## config.mk

```make
export PLATFORM = asap7
export DESIGN_NAME = sram_burst_ctrl_flat
export DESIGN_NICKNAME = d
export VERILOG_FILES = /design/src/rtl/sram_burst_ctrl_pkg.sv /design/src/rtl/sram_burst_ctrl_if.sv /design/src/rtl/sram_burst_ctrl_rd_skid.sv /design/src/rtl/sram_burst_ctrl.sv /design/src/flat_wrapper.sv
export SDC_FILE = /design/constraint.sdc
export NUM_CORES = 1
export LEC_CHECK = 0
export BUFFER_PORTS_ARGS = -buffer_cell BUFx2_ASAP7_75t_R
export CAP_MARGIN = 20
export CORE_ASPECT_RATIO = 0.8
export CORE_MARGIN = 1.5
export CORE_UTILIZATION = 45
export CORNER = BC
export DETAILED_ROUTE_END_ITERATION = 10
export HOLD_SLACK_MARGIN = 8.0
export PLACE_DENSITY = 0.84
export SYNTH_ARGS = -nofsm -noshare
export SYNTH_HDL_FRONTEND = slang
export SYNTH_SLANG_ARGS = --single-unit
export TNS_END_PERCENT = 1
```

## constraint.sdc

```tcl
# times in ps, capacitances in fF
create_clock -name in_clk -period 210 [get_ports in_clk]
set_input_delay 21 -clock in_clk [delete_from_list [all_inputs] [get_ports in_clk]]
set_output_delay 21 -clock in_clk [all_outputs]
set_load 1 [all_outputs]
```

## src/rtl/sram_burst_ctrl_pkg.sv

```systemverilog
// sram_burst_pkg: shared widths, FSM encoding and read-buffer depth
// for the SRAM burst controller. No ports.
package sram_burst_pkg;
    localparam int DATA_SIZE = 32;
    localparam int ADDR_SIZE = 15;
    localparam int LEN_SIZE = 8;
    localparam int RD_BUF_DEPTH = 2;

    typedef enum logic [1:0] {
        IDLE  = 2'd0,
        WRITE = 2'd1,
        READ  = 2'd2
    } state_e;
endpackage

```

## src/rtl/sram_burst_ctrl_if.sv

```systemverilog
// sram_burst_ctrl_if: command, write-data, read-data and SRAM port bundle.
// master = DMA/bridge + SRAM side, slave = burst controller.
interface sram_burst_ctrl_if #(
    parameter int DATA_SIZE = sram_burst_pkg::DATA_SIZE,
    parameter int ADDR_SIZE = sram_burst_pkg::ADDR_SIZE,
    parameter int LEN_SIZE  = sram_burst_pkg::LEN_SIZE
);
    logic                 in_cmd_valid;
    logic                 out_cmd_ready;
    logic                 in_cmd_write;
    logic [ADDR_SIZE-1:0] in_cmd_addr;
    logic [LEN_SIZE-1:0]  in_cmd_len;
    logic                 in_wdata_valid;
    logic                 out_wdata_ready;
    logic [DATA_SIZE-1:0] in_wdata;
    logic                 out_rdata_valid;
    logic                 in_rdata_ready;
    logic [DATA_SIZE-1:0] out_rdata;
    logic                 out_rdata_last;
    logic                 out_busy;
    logic                 out_sram_write_en;
    logic [ADDR_SIZE-1:0] out_sram_write_addr;
    logic [DATA_SIZE-1:0] out_sram_write_data;
    logic                 out_sram_read_en;
    logic [ADDR_SIZE-1:0] out_sram_read_addr;
    logic [DATA_SIZE-1:0] in_sram_read_data;

    modport master (
        output in_cmd_valid, in_cmd_write, in_cmd_addr, in_cmd_len,
        output in_wdata_valid, in_wdata, in_rdata_ready,
        output in_sram_read_data,
        input  out_cmd_ready, out_wdata_ready, out_rdata_valid,
        input  out_rdata, out_rdata_last, out_busy,
        input  out_sram_write_en, out_sram_write_addr,
        input  out_sram_write_data, out_sram_read_en,
        input  out_sram_read_addr
    );

    modport slave (
        input  in_cmd_valid, in_cmd_write, in_cmd_addr, in_cmd_len,
        input  in_wdata_valid, in_wdata, in_rdata_ready,
        input  in_sram_read_data,
        output out_cmd_ready, out_wdata_ready, out_rdata_valid,
        output out_rdata, out_rdata_last, out_busy,
        output out_sram_write_en, out_sram_write_addr,
        output out_sram_write_data, out_sram_read_en,
        output out_sram_read_addr
    );
endinterface

```

## src/rtl/sram_burst_ctrl_rd_skid.sv

```systemverilog
// sram_rd_skid: 2-entry FIFO of {data,last} for the read return path.
// Ports: clk, rst (sync high), push/din, pop/dout, full, empty, count.
module sram_rd_skid #(
    parameter int WIDTH = 33
) (
    input  logic             clk,
    input  logic             rst,
    input  logic             push,
    input  logic             pop,
    input  logic [WIDTH-1:0] din,
    output logic [WIDTH-1:0] dout,
    output logic             full,
    output logic             empty,
    output logic [1:0]       count
);
    import sram_burst_pkg::*;

    logic [WIDTH-1:0] mem [RD_BUF_DEPTH];
    logic             wr_ptr;
    logic             rd_ptr;

    assign dout  = mem[rd_ptr];
    assign empty = (count == 2'd0);
    assign full  = (count == 2'(RD_BUF_DEPTH));

    always_ff @(posedge clk) begin
        if (rst) begin
            wr_ptr <= 1'b0;
            rd_ptr <= 1'b0;
            count  <= 2'd0;
            mem[0] <= '0;
            mem[1] <= '0;
        end else begin
            if (push) begin
                mem[wr_ptr] <= din;
                wr_ptr      <= ~wr_ptr;
            end
            if (pop) begin
                rd_ptr <= ~rd_ptr;
            end
            count <= count + {1'b0, push} - {1'b0, pop};
        end
    end
endmodule

```

## src/rtl/sram_burst_ctrl.sv

```systemverilog
// sram_burst_ctrl: burst initiator moving valid/ready streams to/from SRAM.
// Ports: in_clk, in_rst (sync high), bus (slave: cmd, wdata, rdata, SRAM).
// Optional SRAM_BURST_CTRL_STATS_EN adds out_stat_wr_beats/out_stat_rd_beats.
module sram_burst_ctrl #(
    parameter int DATA_SIZE = sram_burst_pkg::DATA_SIZE,
    parameter int ADDR_SIZE = sram_burst_pkg::ADDR_SIZE,
    parameter int LEN_SIZE  = sram_burst_pkg::LEN_SIZE
) (
    input  logic               in_clk,
    input  logic               in_rst,
    sram_burst_ctrl_if.slave   bus
`ifdef SRAM_BURST_CTRL_STATS_EN
    ,
    output logic [31:0]        out_stat_wr_beats,
    output logic [31:0]        out_stat_rd_beats
`endif
);
    import sram_burst_pkg::*;

    localparam logic [1:0] S_IDLE  = IDLE;
    localparam logic [1:0] S_WRITE = WRITE;
    localparam logic [1:0] S_READ  = READ;

    logic [1:0]           state;
    logic [ADDR_SIZE-1:0] addr;
    logic [LEN_SIZE-1:0]  beats_left;
    logic                 is_last;
    logic                 cmd_hs;
    logic                 wr_hs;
    logic                 rd_issue;
    logic                 rd_pop;
    logic                 buf_full;
    logic                 buf_empty;
    logic [1:0]           buf_count;
    logic [DATA_SIZE:0]   buf_dout;

    assign is_last = (beats_left == '0);
    assign cmd_hs  = bus.in_cmd_valid && bus.out_cmd_ready;
    assign wr_hs   = bus.in_wdata_valid && bus.out_wdata_ready;
    assign rd_pop  = bus.out_rdata_valid && bus.in_rdata_ready;
    // A slot freed by this cycle's pop can be refilled in the same cycle.
    assign rd_issue = (state == S_READ) && !in_rst && (!buf_full || rd_pop);

    // Outputs are gated by reset so nothing is issued in the reset cycle.
    assign bus.out_cmd_ready   = (state == S_IDLE) && (buf_count == 2'd0)
                                 && !in_rst;
    assign bus.out_wdata_ready = (state == S_WRITE) && !in_rst;
    assign bus.out_rdata_valid = !buf_empty && !in_rst;
    assign bus.out_rdata       = buf_dout[DATA_SIZE:1];
    assign bus.out_rdata_last  = buf_dout[0];
    assign bus.out_busy        = (state != S_IDLE) || (buf_count != 2'd0);

    assign bus.out_sram_write_en   = wr_hs;
    assign bus.out_sram_write_addr = wr_hs ? addr : '0;
    assign bus.out_sram_write_data = wr_hs ? bus.in_wdata : '0;
    assign bus.out_sram_read_en    = rd_issue;
    assign bus.out_sram_read_addr  = rd_issue ? addr : '0;

    always_ff @(posedge in_clk) begin
        if (in_rst) begin
            state      <= S_IDLE;
            addr       <= '0;
            beats_left <= '0;
        end else begin
            unique case (state)
                S_IDLE: begin
                    if (cmd_hs) begin
                        addr       <= bus.in_cmd_addr;
                        beats_left <= bus.in_cmd_len;
                        state      <= bus.in_cmd_write ? S_WRITE : S_READ;
                    end
                end
                S_WRITE: begin
                    if (wr_hs) begin
                        addr       <= addr + 1'b1;
                        beats_left <= beats_left - 1'b1;
                        if (is_last) state <= S_IDLE;
                    end
                end
                S_READ: begin
                    if (rd_issue) begin
                        addr       <= addr + 1'b1;
                        beats_left <= beats_left - 1'b1;
                        if (is_last) state <= S_IDLE;
                    end
                end
                default: state <= S_IDLE;
            endcase
        end
    end

    sram_rd_skid #(
        .WIDTH(DATA_SIZE + 1)
    ) u_rd_buf (
        .clk   (in_clk),
        .rst   (in_rst),
        .push  (rd_issue),
        .pop   (rd_pop),
        .din   ({bus.in_sram_read_data, is_last}),
        .dout  (buf_dout),
        .full  (buf_full),
        .empty (buf_empty),
        .count (buf_count)
    );

`ifdef SRAM_BURST_CTRL_STATS_EN
    always_ff @(posedge in_clk) begin
        if (in_rst) begin
            out_stat_wr_beats <= '0;
            out_stat_rd_beats <= '0;
        end else begin
            if (wr_hs && (out_stat_wr_beats != '1))
                out_stat_wr_beats <= out_stat_wr_beats + 1'b1;
            if (rd_pop && (out_stat_rd_beats != '1))
                out_stat_rd_beats <= out_stat_rd_beats + 1'b1;
        end
    end
`endif
endmodule
```

## src/flat_wrapper.sv

```systemverilog
// flat-port wrapper written by rule: the top's interface ports become plain ports
module sram_burst_ctrl_flat import sram_burst_pkg::*;
#(
    parameter int DATA_SIZE = sram_burst_pkg::DATA_SIZE,
    parameter int ADDR_SIZE = sram_burst_pkg::ADDR_SIZE,
    parameter int LEN_SIZE  = sram_burst_pkg::LEN_SIZE
)
  (in_clk, in_rst, bus_in_cmd_valid, bus_in_cmd_write, bus_in_cmd_addr, bus_in_cmd_len, bus_in_wdata_valid, bus_in_wdata, bus_in_rdata_ready, bus_in_sram_read_data, bus_out_cmd_ready, bus_out_wdata_ready, bus_out_rdata_valid, bus_out_rdata, bus_out_rdata_last, bus_out_busy, bus_out_sram_write_en, bus_out_sram_write_addr, bus_out_sram_write_data, bus_out_sram_read_en, bus_out_sram_read_addr);
  sram_burst_ctrl_if #(.DATA_SIZE(DATA_SIZE), .ADDR_SIZE(ADDR_SIZE), .LEN_SIZE(LEN_SIZE)) bus_i ();
  input  logic in_clk;
  input  logic in_rst;
  input wire logic [$bits(bus_i.in_cmd_valid)-1:0] bus_in_cmd_valid;
  input wire logic [$bits(bus_i.in_cmd_write)-1:0] bus_in_cmd_write;
  input wire logic [$bits(bus_i.in_cmd_addr)-1:0] bus_in_cmd_addr;
  input wire logic [$bits(bus_i.in_cmd_len)-1:0] bus_in_cmd_len;
  input wire logic [$bits(bus_i.in_wdata_valid)-1:0] bus_in_wdata_valid;
  input wire logic [$bits(bus_i.in_wdata)-1:0] bus_in_wdata;
  input wire logic [$bits(bus_i.in_rdata_ready)-1:0] bus_in_rdata_ready;
  input wire logic [$bits(bus_i.in_sram_read_data)-1:0] bus_in_sram_read_data;
  output wire logic [$bits(bus_i.out_cmd_ready)-1:0] bus_out_cmd_ready;
  output wire logic [$bits(bus_i.out_wdata_ready)-1:0] bus_out_wdata_ready;
  output wire logic [$bits(bus_i.out_rdata_valid)-1:0] bus_out_rdata_valid;
  output wire logic [$bits(bus_i.out_rdata)-1:0] bus_out_rdata;
  output wire logic [$bits(bus_i.out_rdata_last)-1:0] bus_out_rdata_last;
  output wire logic [$bits(bus_i.out_busy)-1:0] bus_out_busy;
  output wire logic [$bits(bus_i.out_sram_write_en)-1:0] bus_out_sram_write_en;
  output wire logic [$bits(bus_i.out_sram_write_addr)-1:0] bus_out_sram_write_addr;
  output wire logic [$bits(bus_i.out_sram_write_data)-1:0] bus_out_sram_write_data;
  output wire logic [$bits(bus_i.out_sram_read_en)-1:0] bus_out_sram_read_en;
  output wire logic [$bits(bus_i.out_sram_read_addr)-1:0] bus_out_sram_read_addr;
  assign bus_i.in_cmd_valid = bus_in_cmd_valid;
  assign bus_i.in_cmd_write = bus_in_cmd_write;
  assign bus_i.in_cmd_addr = bus_in_cmd_addr;
  assign bus_i.in_cmd_len = bus_in_cmd_len;
  assign bus_i.in_wdata_valid = bus_in_wdata_valid;
  assign bus_i.in_wdata = bus_in_wdata;
  assign bus_i.in_rdata_ready = bus_in_rdata_ready;
  assign bus_i.in_sram_read_data = bus_in_sram_read_data;
  assign bus_out_cmd_ready = bus_i.out_cmd_ready;
  assign bus_out_wdata_ready = bus_i.out_wdata_ready;
  assign bus_out_rdata_valid = bus_i.out_rdata_valid;
  assign bus_out_rdata = bus_i.out_rdata;
  assign bus_out_rdata_last = bus_i.out_rdata_last;
  assign bus_out_busy = bus_i.out_busy;
  assign bus_out_sram_write_en = bus_i.out_sram_write_en;
  assign bus_out_sram_write_addr = bus_i.out_sram_write_addr;
  assign bus_out_sram_write_data = bus_i.out_sram_write_data;
  assign bus_out_sram_read_en = bus_i.out_sram_read_en;
  assign bus_out_sram_read_addr = bus_i.out_sram_read_addr;
  sram_burst_ctrl #(.DATA_SIZE(DATA_SIZE), .ADDR_SIZE(ADDR_SIZE), .LEN_SIZE(LEN_SIZE)) u_core (.in_clk(in_clk), .in_rst(in_rst), .bus(bus_i));
endmodule
```

Word level (Yosys, flattened, before mapping)
Memories as Yosys holds them, arrays and structs flattened. A register that Yosys moved wholly into a read port is not among the register bits.
Cells that the tools add are included.
{ "op_classes": {"addsub": 4, "mux": 27, "n_eq_ne": 6, "bitwise_logic": 2, "n_reduce_logical": 23} }
{ "op_table": {"columns": ["operator", "n"], "rows": [
  ["$mux 15", 5],
  ["$pmux 15 s3", 1],
  ["$mux 33", 1],
  ["$reduce_or 33->1", 1],
  ["$mux 32", 1],
  ["$mux 8", 3],
  ["$pmux 8 s3", 1],
  ["$add 15x1->15 const B", 1],
  ["$mux 2", 5],
  ["$logic_and 1x1->1", 9],
  ["$mux 1", 9],
  ["$logic_not 8->1", 1],
  ["$sub 8x1->8 const B", 1],
  ["$ne 2x1->1 const B", 3],
  ["$pmux 2 s3", 1],
  ["$eq 2x2->1 const B", 2],
  ["$logic_not 2->1", 2],
  ["$reduce_and 4->1", 1],
  ["$reduce_bool 2->1", 2],
  ["$logic_not 1->1", 3],
  ["$reduce_and 3->1", 1],
  ["$reduce_bool 3->1", 1],
  ["$add 2x1->2", 1],
  ["$eq 2x1->1 const B", 1],
  ["other kinds (3)", 5]
]} }
{ "word_totals": {"in_bits": 93, "word_cells": 69, "ff_bits": 29, "n_memories": 1, "out_inout_bits": 101, "ramBits": 66} }
{ "mem_list": {"columns": ["memory", "words", "width", "rd", "rd_ports_with_merged_regs", "write_ports", "line_no", "text"], "rows": [
  ["u_core.u_rd_buf.mem", 2, 33, 1, 1, 2, "sram_burst_ctrl_rd_skid.sv:18", "logic [WIDTH-1:0] mem [RD_BUF_DEPTH];"]
]} }

Depth between registers and ports, before layout
Gate-level depths: netlist of run 1.
{ "depth": {"word_depth": 11, "ltp_mapped": 8, "mapped_depth_nobuf": 7} }

By module
Synthesis of run 1 repeated with hierarchy kept, for this count alone.
{ "unflattened": {"hier_cells": 637, "area_unflattened_um2": 78.222} }
{ "modules_own_cells": {"columns": ["module", "instances", "area_each_um2", "cells_per_inst", "seq_area_each_um2"], "rows": [
  ["sram_rd_skid", 1, 46.787, 356, 20.704],
  ["sram_burst_ctrl", 1, 31.434, 281, 7.290]
]} }

Worst setup path before layout of run 1
OpenSTA, ideal clock, no wires.
{ "synth_path": {"path_kind": "reg2reg", "startpoint": "register u_core.u_rd_buf.count[0]", "endpoint": "register u_core.addr[13]", "synth_period_minus_slack_ps": 217.1, "path_slack_ps": -7.1, "n_path_buf": 1, "arrival_ps": 208.1, "required_time_ps": 201.0, "setup_ps": 9.0, "stages_incl_launch_ff": 7, "cell_sequence": "DFFHQNx1 INVx1 OA31x2 AOI211x1 BUFx6f OR4x1 OA221x2"} }
{ "synth_via": {"elab_chain_cells": 8, "word_cells_on_any_way": 14, "classes_between": "3 x eq/ne; 11 x reduce/logical"} }
{ "synth_rtl": {"columns": ["item", "line_no", "text"], "rows": [
  ["from (decl)", "sram_burst_ctrl_rd_skid.sv:14", "output logic [1:0] count"],
  ["from (signal assigned)", "sram_burst_ctrl_rd_skid.sv:41", "count <= count + {1'b0, push} - {1'b0, pop};"],
  ["$logic_not 2->1", "sram_burst_ctrl_rd_skid.sv:23, sram_burst_ctrl.sv:45", null],
  ["$logic_not 1->1", "sram_burst_ctrl.sv:48", "assign bus.out_rdata_valid = !buf_empty && !in_rst;"],
  ["$logic_and 1x1->1", "sram_burst_ctrl.sv:48", null],
  ["$logic_and 1x1->1", "sram_burst_ctrl.sv:40", "assign rd_pop = bus.out_rdata_valid && bus.in_rdata_ready;"],
  ["$logic_or 1x1->1", "sram_burst_ctrl.sv:42", "assign rd_issue = (state == S_READ) && !in_rst && (!buf_full || rd_pop);"],
  ["$logic_and 1x1->1", "sram_burst_ctrl.sv:42", null],
  ["$ne 2x1->1 (no source line)", null, null],
  ["$reduce_and 4->1 (no source line) (*)", null, null],
  ["to (signal assigned)", "sram_burst_ctrl.sv:68", "addr <= bus.in_cmd_addr;"],
  ["to (signal assigned)", "sram_burst_ctrl.sv:75", "addr <= addr + 1'b1;"],
  ["to (signal assigned)", "sram_burst_ctrl.sv:82", "addr <= addr + 1'b1;"],
  ["to (decl)", "sram_burst_ctrl.sv:25", "logic [ADDR_SIZE-1:0] addr;"]
]} }
Every way passes the cells marked *; elsewhere a longest branch is shown, timed or not.
A chain may end at the register's enable or synchronous reset.

Worst setup path in the final report of run 1
{ "layout_path": {"startpoint": "register u_core.state[1]", "endpoint": "output port bus_out_sram_write_data[30]"} }
{ "layout_via": {"elab_chain_cells": 4} }
{ "layout_rtl": {"columns": ["item", "line_no", "text"], "rows": [
  ["from (decl)", "sram_burst_ctrl.sv:24", "logic [1:0] state;"],
  ["from (signal assigned)", "sram_burst_ctrl.sv:70", "state <= bus.in_cmd_write ? S_WRITE : S_READ;"],
  ["$eq 2x1->1", "sram_burst_ctrl.sv:47", "assign bus.out_wdata_ready = (state == S_WRITE) && !in_rst;"],
  ["$logic_and 1x1->1", "sram_burst_ctrl.sv:47", null],
  ["$logic_and 1x1->1", "sram_burst_ctrl.sv:39", "assign wr_hs = bus.in_wdata_valid && bus.out_wdata_ready;"],
  ["$mux 32", "sram_burst_ctrl.sv:55", "assign bus.out_sram_write_data = wr_hs ? bus.in_wdata : '0;"],
  ["to (decl)", "flat_wrapper.sv:28", "output wire logic [$bits(bus_i.out_sram_write_data)-1:0] bus_out_sram_write_data;"]
]} }
No other way between the ends.

==> results of run 1 <==
-- timing repair --
action                                  in CTS  in global routing
setup buffers                                9                  0
hold buffers                               141                  6
gates resized for setup                     43                 22
cloned                                       5                  0
pin swaps                                    0                  5
endpoints found under the setup margin      94                137
endpoints found under the hold margin       90                  9
-- state kept, by name (all words and copies together) (netlist names), named ones only --
name,flops
u_core.u_rd_buf.wr_ptr,1
u_core.addr,15
u_core.beats_left,8
u_core.u_rd_buf.mem,66
u_core.u_rd_buf.count,2
u_core.state,2
u_core.u_rd_buf.rd_ptr,1
-- layer usage --
metal	vias up	global-route usage, %	part of all wire, %
M3	641	19.88	46
M5	0	3.388	4.6
M6	0	0	0
M1	2977	-	-
M4	107	3.780	13
M2	3958	23.12	36
M7	-	0	0
-- cells by family after synthesis --
logic type | Yosys count | synth area share [%]
and+or+nand+nor | 194 | 21.87
xor gates and xnor gates | 2 | 0.4026
DFF | 96 | 35.14
AOI/OAI and AO/OA | 236 | 33.58
buffers and inverters | 120 | 9.004
-- power by group --
group          internal, mW  leakage [nW]  switching [mW]  total (mW)
Combinational          1.04          61.9           0.886        1.93
Clock                 0.279          2.17           0.267       0.546
Sequential             1.01          15.7           0.149        1.15
Total                  2.33          79.8            1.30        3.63
-- metrics by stage --
step                TNS (ps)  worst slack [ps]
finish                -848.7            -15.13
global placement           0             18.01
global route           -1641            -24.64
detailed placement         0             17.60
floorplan             -95.41            -4.216
CTS                   -599.2            -12.03
-- cell type report --
cell class,instances,area [um^2],share of cell area [%]
clock buffers,12,2.027,1.775
clock inverters,4,0.8456,0.7408
inverters,60,2.726,2.389
multi-input cells,432,45.01,39.43
flip-flops and latches,96,28.01,24.54
well taps,86,2.508,2.197
repair buffers,408,33.02,28.93
-- path summary, 6_finish.rpt --
check                                                    to                       from  cells after the start  slack (ps)
worst min-delay path             u_core.u_rd_buf.mem[0][31]  bus_in_sram_read_data[30]                      4          10
worst min register to register              u_core.addr[14]            u_core.addr[14]                      1          47
worst max register to register   u_core.u_rd_buf.mem[0][11]   u_core.u_rd_buf.count[0]                     10          -1
worst max-delay path            bus_out_sram_write_data[30]            u_core.state[1]                      7         -15
-- worst register-to-register path, stage delays in order, from the launching register on --
cell and delay, ps:
DFFHQNx1 42, INVx1 13, OA31x2 25, BUFx6f 16, BUFx6f 15, BUFx6f 14
NAND3x2 14, BUFx3 26, OAI21x1 7, OA21x2 19, BUFx2 12
-- cells in the final DEF, fill, tap and decap left out, types with 19 or more instances in the layout --
cell type	n
OA21x2	107
NOR2x1	31
AND3x1	19
OR3x1	27
OAI21x1	37
BUFx2	318
NAND2x1	36
INVx1	57
BUFx3	64
AND2x2	54
DFFHQNx1	95
AO32x1	45
==> run summary, run 1 <==
• negative setup slack — violations in the final reports
• 1095 um — M3 routed WL
• -15.13 ps — final critical-path setup slack
• 0.1229 um^2 — Avg Synthesized Cell Area
• 46.21% — starting density of the core
• 35 — post-synthesis cell type count
• in2reg — Worst Hold Class
• DFFHQNx1, OA21x2, AO32x1 — top area cells in the synthesized netlist
• output pin — crit path capture type
• 4 — number of detailed-route iterations in the first pass
• 1098 — final non-filler cell total
• 3607 um — global-route wire length before repair
• 43 — standard-cell row count
• 0 — final-report hold violation count
• DFFHQNx1 — cell with the largest stage delay on the worst path
• 96 — flop and latch count out of synthesis
• 17.88 um — chip width
• 9 — total CTS buffers
• buffers and inverters — Largest delay share family, worst path
• 4442 MHz — highest clock rate
• 79.78 nW — leakage power
• 23 ps — clock slew at the register clock pins of the worst setup and hold paths
• 7014 — number of global-route vias before repair
• yes — setup repair after global routing missed its margin
• reg2out — Setup Crit Path Kind
• 204 ps — worst path arrival time
• 50 — maximum number of pins on one net before global-route repair
• 2 — deepest clock path buffer count
• 35.14% — sequential-to-total area share from yosys stat
• 189 ps — data required time at the worst endpoint
• DFFHQNx1 — Synth area leader
• 96 — clk sinks
• 0% — asr flop ratio synth
• 2.155 um — detail-routed net length per standard cell
• 1 — count of warnings emitted by yosys
• 10.36 ps — worst slack on hold paths
• 177.6 ps — actual transition at the worst max-transition pin
• 648 — number of instances in the synthesized netlist
• 172.4 um^2 — Core Footprint
• 0 — remaining antenna violation count
• 307 um — M4 wire length
• flop — element type at the critical path start
• 2366 um — drt total wl
• 31800 nW/um^2 — P per Cell Area
• 51 ps — worst skew pair latency
• 107.2% — ratio of final minimum period to clock period
• built — clock tree from TritonCTS
• DFFHQNx1 — most used flip-flop cell after synthesis
• 3 — H-tree depth reported by CTS
• 0 — max-slew violation total from the final report
• 88 — final setup violation count
• 1100 — number of nets in the finished design
• 0 — count of max-cap constraint violations
• 97.39 um^2 — placed cell area
• 0 — GRT Residual Overflow
• 6.997 — post-detailed-route via-to-cell ratio
• 0 — diodes inserted
• OA21x2, DFFHQNx1, INVx1 — commonest cells in the synthesized netlist
• 741 — nets in the synthesized netlist
• 114.1 um^2 — final non-filler cell area
• 853 um — M2 wire length
• 35.14% — portion of synthesized cell area occupied by the leading cell type
• 1557 um — post-detail-place hpwl
• 0.5490 — final weighted congestion in routability-driven placement
• 60.57% — fraction of final layout cells sized beyond drive strength 1
• 16.06 mV — maximum vdd ir drop
• 194 — number of top-level pins
• OA21x2 — most instantiated library cell after synthesis
• 10.29% — overall fraction of global-route tracks in use
• 4 — CP bufs+invs
• 7 — peak fanout along the critical path
• BUFx4 — clk root buf
• 0 — DRC violation count after routing
• 169 — initial drt markers
• 3.630 mW — Final Power
• 7683 — number of vias after detailed routing
• 79.67 um^2 — post-synthesis instance area
• 14.90 um — Die H
• 43.28% — area delta synth->final
• finished, violations left — run status
• 44 ps — delay of the slowest cell on the worst path
• 193 — count of buffers from port buffering
• 66.21% — Final Util
• 756 — count of fill cells added during filler insertion
• 225.1 ps — clock period minus worst slack
• 44.49% — Rel. slew slack
• 266.3 um^2 — die outline area
• 922 — count of placed standard cells including taps
• 3.835 ps — Fin Clk Skew
• BUFx3 -> AND3x4 -> NAND2x2 -> INVx4 -> BUFx6f -> AND2x2 -> BUFx2 — critical path cell sequence
(Power assumes the default switching activity.)
==> run 2, diff against run 1 <==
--- a/config.mk
+++ b/config.mk
@@ -14,6 +14,7 @@
 export DETAILED_ROUTE_END_ITERATION = 10
 export HOLD_SLACK_MARGIN = 8.0
 export PLACE_DENSITY = 0.84
+export RECOVER_POWER = 100
 export SYNTH_ARGS = -nofsm -noshare
 export SYNTH_HDL_FRONTEND = slang
 export SYNTH_SLANG_ARGS = --single-unit
==> run 2 against run 1 <==
Net effect:
- via count is essentially flat
- sequential share of layout area about the same
- die area unchanged
- combinational power is essentially flat
- the run still ends with negative setup slack unresolved
- highest routed layer unchanged
- critical path depth down 2
- clock power about the same
- cell count unchanged
==> run summary, run 2 (synthesis gave the netlist of run 1 again) <==
• output pin — crit path capture type
• 108.9% — ratio of final minimum period to clock period, +1.7 points
• 266.3 um^2 — die outline area, unchanged
• 0 — DRC violation count after routing, unchanged
• 46.21% — starting density of the core, unchanged
• 7686 — number of vias after detailed routing, +0.039%
• flop — element type at the critical path start
• 46 ps — delay of the slowest cell on the worst path, +2 ps
• yes — setup repair after global routing missed its margin
• 90 — final setup violation count, +2.3%
• buffers and inverters — Largest delay share family, worst path
• 3607 um — global-route wire length before repair, unchanged
• 96 — clk sinks, unchanged
• finished, violations left — run status
• 0 — diodes inserted, unchanged
• 1100 — number of nets in the finished design, unchanged
• 3 — CP bufs+invs, -1
• 79.64 nW — leakage power, -0.17%
• 2367 um — drt total wl, about the same
• BUFx4 — clk root buf
• 2.325 mW — cell-internal power, about the same
• built — clock tree from TritonCTS
• 24 ps — clock slew at the register clock pins of the worst setup and hold paths, about the same
• 189 ps — data required time at the worst endpoint, about the same
• 1098 — final non-filler cell total, unchanged
• 193 — count of buffers from port buffering, unchanged
• 3 — H-tree depth reported by CTS, unchanged
• -18.69 ps — final critical-path setup slack, -3.561 ps
• DFFHQNx1 — cell with the largest stage delay on the worst path
• 114.1 um^2 — final non-filler cell area, about the same
• 43.72% — Rel. slew slack, -0.77 points
• 0 — final-report hold violation count, unchanged
• 4 — number of detailed-route iterations in the first pass, unchanged
• in2reg — Worst Hold Class
• 50 — maximum number of pins on one net before global-route repair, unchanged
• 194 — number of top-level pins, unchanged
• 0 — count of max-cap constraint violations, unchanged
• 3.939 ps — Fin Clk Skew, +0.1041 ps
• BUFx2, OA21x2, DFFHQNx1, BUFx3, INVx1 — leading cell types in the layout, fill and taps excluded
• 0 — max-slew violation total from the final report, unchanged
• 66 — flip-flop count of the largest register after layout, unchanged
• 17.60 ps — Post-Place Worst Slack, unchanged
• 31790 nW/um^2 — P per Cell Area, about the same
• 66.18% — Final Util, about the same
• 0 — GRT Residual Overflow, unchanged
• 1557 um — post-detail-place hpwl, unchanged
• 0 — remaining antenna violation count, unchanged
• 43 — standard-cell row count, unchanged
• 10.29% — overall fraction of global-route tracks in use, unchanged
• 208 ps — worst path arrival time, +4 ps
• 3.628 mW — Final Power, about the same
• u_core.u_rd_buf.mem x66, u_core.addr x15, u_core.beats_left x8 — registers with the most flip-flops
• 228.7 ps — clock period minus worst slack, +3.561 ps
• 2.156 um — detail-routed net length per standard cell, about the same
• 4373 MHz — highest clock rate, -1.6%
• negative setup slack — violations in the final reports
• 7014 — number of global-route vias before repair, unchanged
• 1.303 mW — switching power total, about the same
• 9 — total CTS buffers, unchanged
• 53.1% — combinational group share of total power, about the same
• 7.000 — post-detailed-route via-to-cell ratio, about the same
• 97.39 um^2 — placed cell area, unchanged
• 51 ps — worst skew pair latency, about the same
• 17.88 um — chip width, unchanged
• reg2out — Setup Crit Path Kind
• 16.06 mV — maximum vdd ir drop, about the same
• BUFx2 -> AND2x4 -> BUFx12f -> AND3x1 -> BUFx3 — critical path cell sequence
• 15.0% — Clock power frac, about the same
• 0.5490 — final weighted congestion in routability-driven placement, unchanged
• u_core.u_rd_buf.mem — Reg with most FFs
• 169 — initial drt markers, unchanged
• 35.92% — share of total power consumed by net switching, about the same
• 10.36 ps — worst slack on hold paths, +0.0007000 ps
• 29 — peak fanout along the critical path, +22
• 922 — count of placed standard cells including taps, unchanged
• 180.1 ps — actual transition at the worst max-transition pin, +2.460 ps
• 2 — deepest clock path buffer count, unchanged
• 14.90 um — Die H, unchanged
• 60.57% — fraction of final layout cells sized beyond drive strength 1, unchanged
• 31.8% — sequential share of power, about the same
• 172.4 um^2 — Core Footprint, unchanged
• -923.3 ps — Setup TNS, -74.60 ps
• BUFx2 — leading cell type in the layout, fill and taps excluded
• 43.23% — area delta synth->final, about the same
run 2: cell count changes in the layout (fill, tap and decap cells not counted):
| cell | before | now |
|---|---|---|
| BUFx3 | 64 | 61 |
| BUFx2 | 318 | 321 |
run 2: power groups by stage:
stage | logic [mW] | clock network [mW] | registers, mW
after floorplan | 1.28 | 0 | 1.19
after CTS | 1.89 | 0.544 | 1.15
after global placement | 1.73 | 0 | 1.18
after global routing | 2.00 | 0.567 | 1.16
final | 1.93 | 0.546 | 1.15
after detailed placement | 1.74 | 0 | 1.18
run 2: layout make-up:
type,count,area [um^2]
Inverter,60,2.726
Tap cell,86,2.508
Clock inverter,4,0.8456
Sequential cell,96,28.01
Timing Repair Buffer,408,32.98
Multi-Input combinational cell,432,45.01
Fill cell,757,58.31
Clock buffer,12,2.027
run 2: repair_timing:
item,4_1_cts,5_1_grt
cloned,5,0
setup buffers,9,0
hold endpoints to repair,90,9
endpoints found under the setup margin,94,137
hold buffers,141,6
gates resized for setup,43,22
pin swaps,0,5
run 2: layer usage:
| layer | vias to the layer above | routed length (um) | global-route usage (%) | part of all wire, % |
|---|---|---|---|---|
| M7 | - | 0 | 0 | 0 |
| M1 | 2977 | - | - | - |
| M2 | 3963 | 854 | 23.12 | 36 |
| M5 | 0 | 109 | 3.388 | 4.6 |
| M3 | 639 | 1095 | 19.88 | 46 |
| M4 | 107 | 307 | 3.780 | 13 |
| M6 | 0 | 0 | 0 | 0 |
run 2: worst paths after layout:
check | start | endpoint | slack [ps] | depth (start not counted)
max | u_core.state[0] | bus_out_sram_read_addr[2] | -19 | 5
min | bus_in_sram_read_data[30] | u_core.u_rd_buf.mem[0][31] | 10 | 4
max reg2reg | u_core.u_rd_buf.count[0] | u_core.u_rd_buf.mem[0][11] | -1 | 10
min reg2reg | u_core.addr[14] | u_core.addr[14] | 47 | 1
run 2: worst register-to-register path, delay by kind of cell, from the launching register on:
family | cells | stage delay [ps]
AO/OA/AOI/OAI | 3 | 51
flip-flops | 1 | 42
AND/OR/NAND/NOR | 1 | 14
buffers and inverters | 6 | 96
==> run 3, diff against run 2 <==
--- a/config.mk
+++ b/config.mk
@@ -7,13 +7,15 @@
 export LEC_CHECK = 0
 export BUFFER_PORTS_ARGS = -buffer_cell BUFx2_ASAP7_75t_R
 export CAP_MARGIN = 20
+export CELL_PAD_IN_SITES_DETAIL_PLACEMENT = 1
+export CELL_PAD_IN_SITES_GLOBAL_PLACEMENT = 2
 export CORE_ASPECT_RATIO = 0.8
 export CORE_MARGIN = 1.5
-export CORE_UTILIZATION = 45
+export CORE_UTILIZATION = 29
 export CORNER = BC
 export DETAILED_ROUTE_END_ITERATION = 10
 export HOLD_SLACK_MARGIN = 8.0
-export PLACE_DENSITY = 0.84
+export PLACE_DENSITY = 0.87
 export RECOVER_POWER = 100
 export SYNTH_ARGS = -nofsm -noshare
 export SYNTH_HDL_FRONTEND = slang
==> run 3 against run 2 <==
Net effect:
- register-to-register slack worse by 6 ps
- combinational power barely moved
- the run still ends with negative setup slack unresolved
- routed wire length rose by 5.5%
- final area up 0.46%
- worst hold slack gained 0.71 ps
- die area is 44% higher
- highest routed layer unchanged
- sequential share of layout area down 0.11 points
- critical path depth is 1 lower
- critical endpoint is now bus_out_rdata[29]
- clock skew about the same
==> run summary, run 3 (synthesis gave the netlist of run 1 again) <==
• 0 — diodes inserted, unchanged
• 3810 um — global-route wire length before repair, +5.6%
• u_core.u_rd_buf.mem — Reg with most FFs
• 2.033% — M4 usage, -1.7 points
• DFFHQNx1 — cell with the largest stage delay on the worst path
• BUFx12f -> NAND2x1 -> OA21x2 -> BUFx2 — critical path cell sequence
• 16.0% — Clock power frac, +1.0 points
• 9 — total CTS buffers, unchanged
• u_core.u_rd_buf.mem x66, u_core.addr x15, u_core.beats_left x8 — registers with the most flip-flops
• 31800 nW/um^2 — P per Cell Area, about the same
• 0 — GRT Residual Overflow, unchanged
• BUFx2 — leading cell type in the layout, fill and taps excluded
• 16.06% — grt M3 use, -3.8 points
• 194 — number of top-level pins, unchanged
• negative setup slack — violations in the final reports
• 16.55% — M2 GRT Util, -6.6 points
• 21.53 um — chip width, +20%
• 1707 um — post-detail-place hpwl, +9.6%
• flop — element type at the critical path start
• 1213 um — M3 routed WL, +11%
• 0 — DRC violation count after routing, unchanged
• 383.8 um^2 — die outline area, +44%
• 66 — flip-flop count of the largest register after layout, unchanged
• 1109 — number of nets in the finished design, +0.82%
• 17.82 um — Die H, +20%
• 23 ps — clock slew at the register clock pins of the worst setup and hold paths, about the same
• reg2out — Setup Crit Path Kind
• built — clock tree from TritonCTS
• 223.4 ps — clock period minus worst slack, -5.240 ps
• 7397 — number of global-route vias before repair, +5.5%
• 141 — initial drt markers, -17%
• 60.92% — fraction of final layout cells sized beyond drive strength 1, +0.35 points
• u_core.u_rd_buf.mem[0][3] — Min-Delay Endpoint
• 0 — remaining antenna violation count, unchanged
• bus_in_sram_read_data[2] — Hold Crit Start
• 189 ps — data required time at the worst endpoint, about the same
• 0 — final-report hold violation count, unchanged
• -517.0 ps — Setup TNS, +406.3 ps
• 106.4% — ratio of final minimum period to clock period, -2.5 points
• 938 — count of placed standard cells including taps, +1.7%
• 0 — count of max-cap constraint violations, unchanged
• 56 ps — delay of the slowest cell on the worst path, +10 ps
• yes — setup repair after global routing missed its margin
• 4475 MHz — highest clock rate, +2.3%
• 202 ps — worst path arrival time, -5 ps
• 4 — number of detailed-route iterations in the first pass, unchanged
• 7 — reg2reg path depth, -3
• 91.29 ps — actual transition at the worst max-transition pin, -88.82 ps
• 4 — WHS Path Cells, unchanged
• 963 um — M2 wire length, +13%
• 78.12 nW — leakage power, -1.9%
• -13.45 ps — final critical-path setup slack, +5.240 ps
• 45.07 um^2 — total area of multi-input combinational cells, +0.13%
• 50 — maximum number of pins on one net before global-route repair, unchanged
• 54 — standard-cell row count, +26%
• 52.4% — combinational group share of total power, -0.7 points
• 2 — CP bufs+invs, -1
• 29.59% — starting density of the core, -17 points
• 3 — H-tree depth reported by CTS, unchanged
• 0 — max-slew violation total from the final report, unchanged
• 51 ps — worst skew pair latency, about the same
• 3.969 ps — Fin Clk Skew, +0.03000 ps
• 43.89% — area delta synth->final
• -7 ps — FF-to-FF setup slack, -6 ps
• 269.3 um^2 — Core Footprint, +56%
• u_core.u_rd_buf.count[0] — startpoint of the lowest-slack register-to-register path
• 6.763 — post-detailed-route via-to-cell ratio, -3.4%
• 28.01 um^2 — area taken by flip-flops and latches, unchanged
• 2.353 mW — cell-internal power, +1.2%
• u_core.u_rd_buf.mem[0][4] — endpoint of the worst-slack reg-to-reg timing path
• 143 um — M4 wire length, -53%
• 1129 — final non-filler cell total, +2.8%
• in2reg — Worst Hold Class
• 87 — final setup violation count, -3.3%
• 96 — clk sinks, unchanged
• 42 — peak fanout along the critical path, +45%
• output pin — crit path capture type
• 2497 um — drt total wl, +5.5%
• 0.5539 — final weighted congestion in routability-driven placement, +0.89%
• 31.5% — sequential share of power, -0.3 points
• BUFx2, OA21x2, DFFHQNx1, BUFx3, INVx1 — leading cell types in the layout, fill and taps excluded
• 35.44% — share of total power consumed by net switching, -0.47 points
• M2 — busiest grt layer
• finished, violations left — run status
• BUFx4 — clk root buf
• 7.733% — overall fraction of global-route tracks in use, -2.6 points
• 1849 — count of fill cells added during filler insertion, +140%
• 7635 — number of vias after detailed routing, -0.66%
• 193 — count of buffers from port buffering, unchanged
• 8.527 mV — maximum vdd ir drop, -47%
• flip-flops — Largest delay share family, worst path
• 2.212 um — detail-routed net length per standard cell, +2.6%
• 1.292 mW — switching power total, -0.86%
• 71.47% — Rel. slew slack, +28 points
• 2 — deepest clock path buffer count, unchanged
[run 3: changes by cell type in the layout (fill, tap and decap cells not counted), sizes merged]
cell and delta:
NAND2 +1, INV -1, BUF +9
[run 3: stage by stage]
| step | hold WS (ps) | instance area [um^2] | worst slack (ps) | total power, mW | util, % |
|---|---|---|---|---|---|
| detailed placement | 39.41 | 97.57 | 13.91 | 2.912 | 36.24 |
| CTS | 8.559 | 114.5 | -10.20 | 3.629 | 42.53 |
| global placement | 39.36 | 97.57 | 15.75 | 2.898 | 36.24 |
| global route | 8.247 | 114.6 | -18.17 | 3.770 | 42.57 |
| finish | 11.07 | 114.6 | -13.45 | 3.645 | 42.57 |
| floorplan | 26.57 | 79.67 | -4.216 | 2.468 | - |
[run 3: cell type report]
| type | count | area share [%] |
|---|---|---|
| Clock buffer | 13 | 2.010 |
| Clock inverter | 3 | 0.6868 |
| Inverter | 60 | 2.379 |
| Multi-Input combinational cell | 433 | 39.32 |
| Sequential cell | 96 | 24.43 |
| Tap cell | 108 | 2.747 |
| Timing Repair Buffer | 416 | 28.43 |
[run 3: repair_timing]
action,4_1_cts,5_1_grt
setup endpoints to repair,69,109
pin swaps,3,1
setup buffers,5,0
hold buffers,167,0
resized for setup,36,23
endpoints found under the hold margin,92,0
gates cloned,4,0
[run 3: power groups by stage]
| stage | Clock (mW) | Combinational [mW] | Sequential [mW] |
|---|---|---|---|
| floorplan | 0 | 1.28 | 1.19 |
| global placement | 0 | 1.72 | 1.18 |
| detailed placement | 0 | 1.73 | 1.18 |
| CTS | 0.593 | 1.89 | 1.15 |
| global route | 0.613 | 2.00 | 1.16 |
| finish | 0.584 | 1.91 | 1.15 |
[run 3: how the worst max path moves through the flow]
stage	cells after the start	endpoint	slack, ps
floorplan	6	u_core.addr[13]	-4
global placement	6	u_core.beats_left[4]	16
detailed placement	6	u_core.beats_left[4]	14
CTS	7	bus_out_sram_write_addr[8]	-10
global route	7	bus_out_sram_write_data[19]	-18
finish	4	bus_out_rdata[29]	-13
[run 3: routing by layer]
| layer | up-vias | share of wire (%) |
|---|---|---|
| M2 | 4065 | 39 |
| M5 | 0 | 7.0 |
| M4 | 180 | 5.7 |
| M7 | - | 0 |
| M6 | 0 | 0 |
| M3 | 394 | 49 |
| M1 | 2996 | - |
[run 3: worst reg2reg max path: stages (launching register included)]
cell      delay (ps)
DFFHQNx1          42
INVx1             11
OA31x2            22
BUFx6f            20
NAND3x2           22
BUFx5             39
OA21x2            43
BUFx3             12
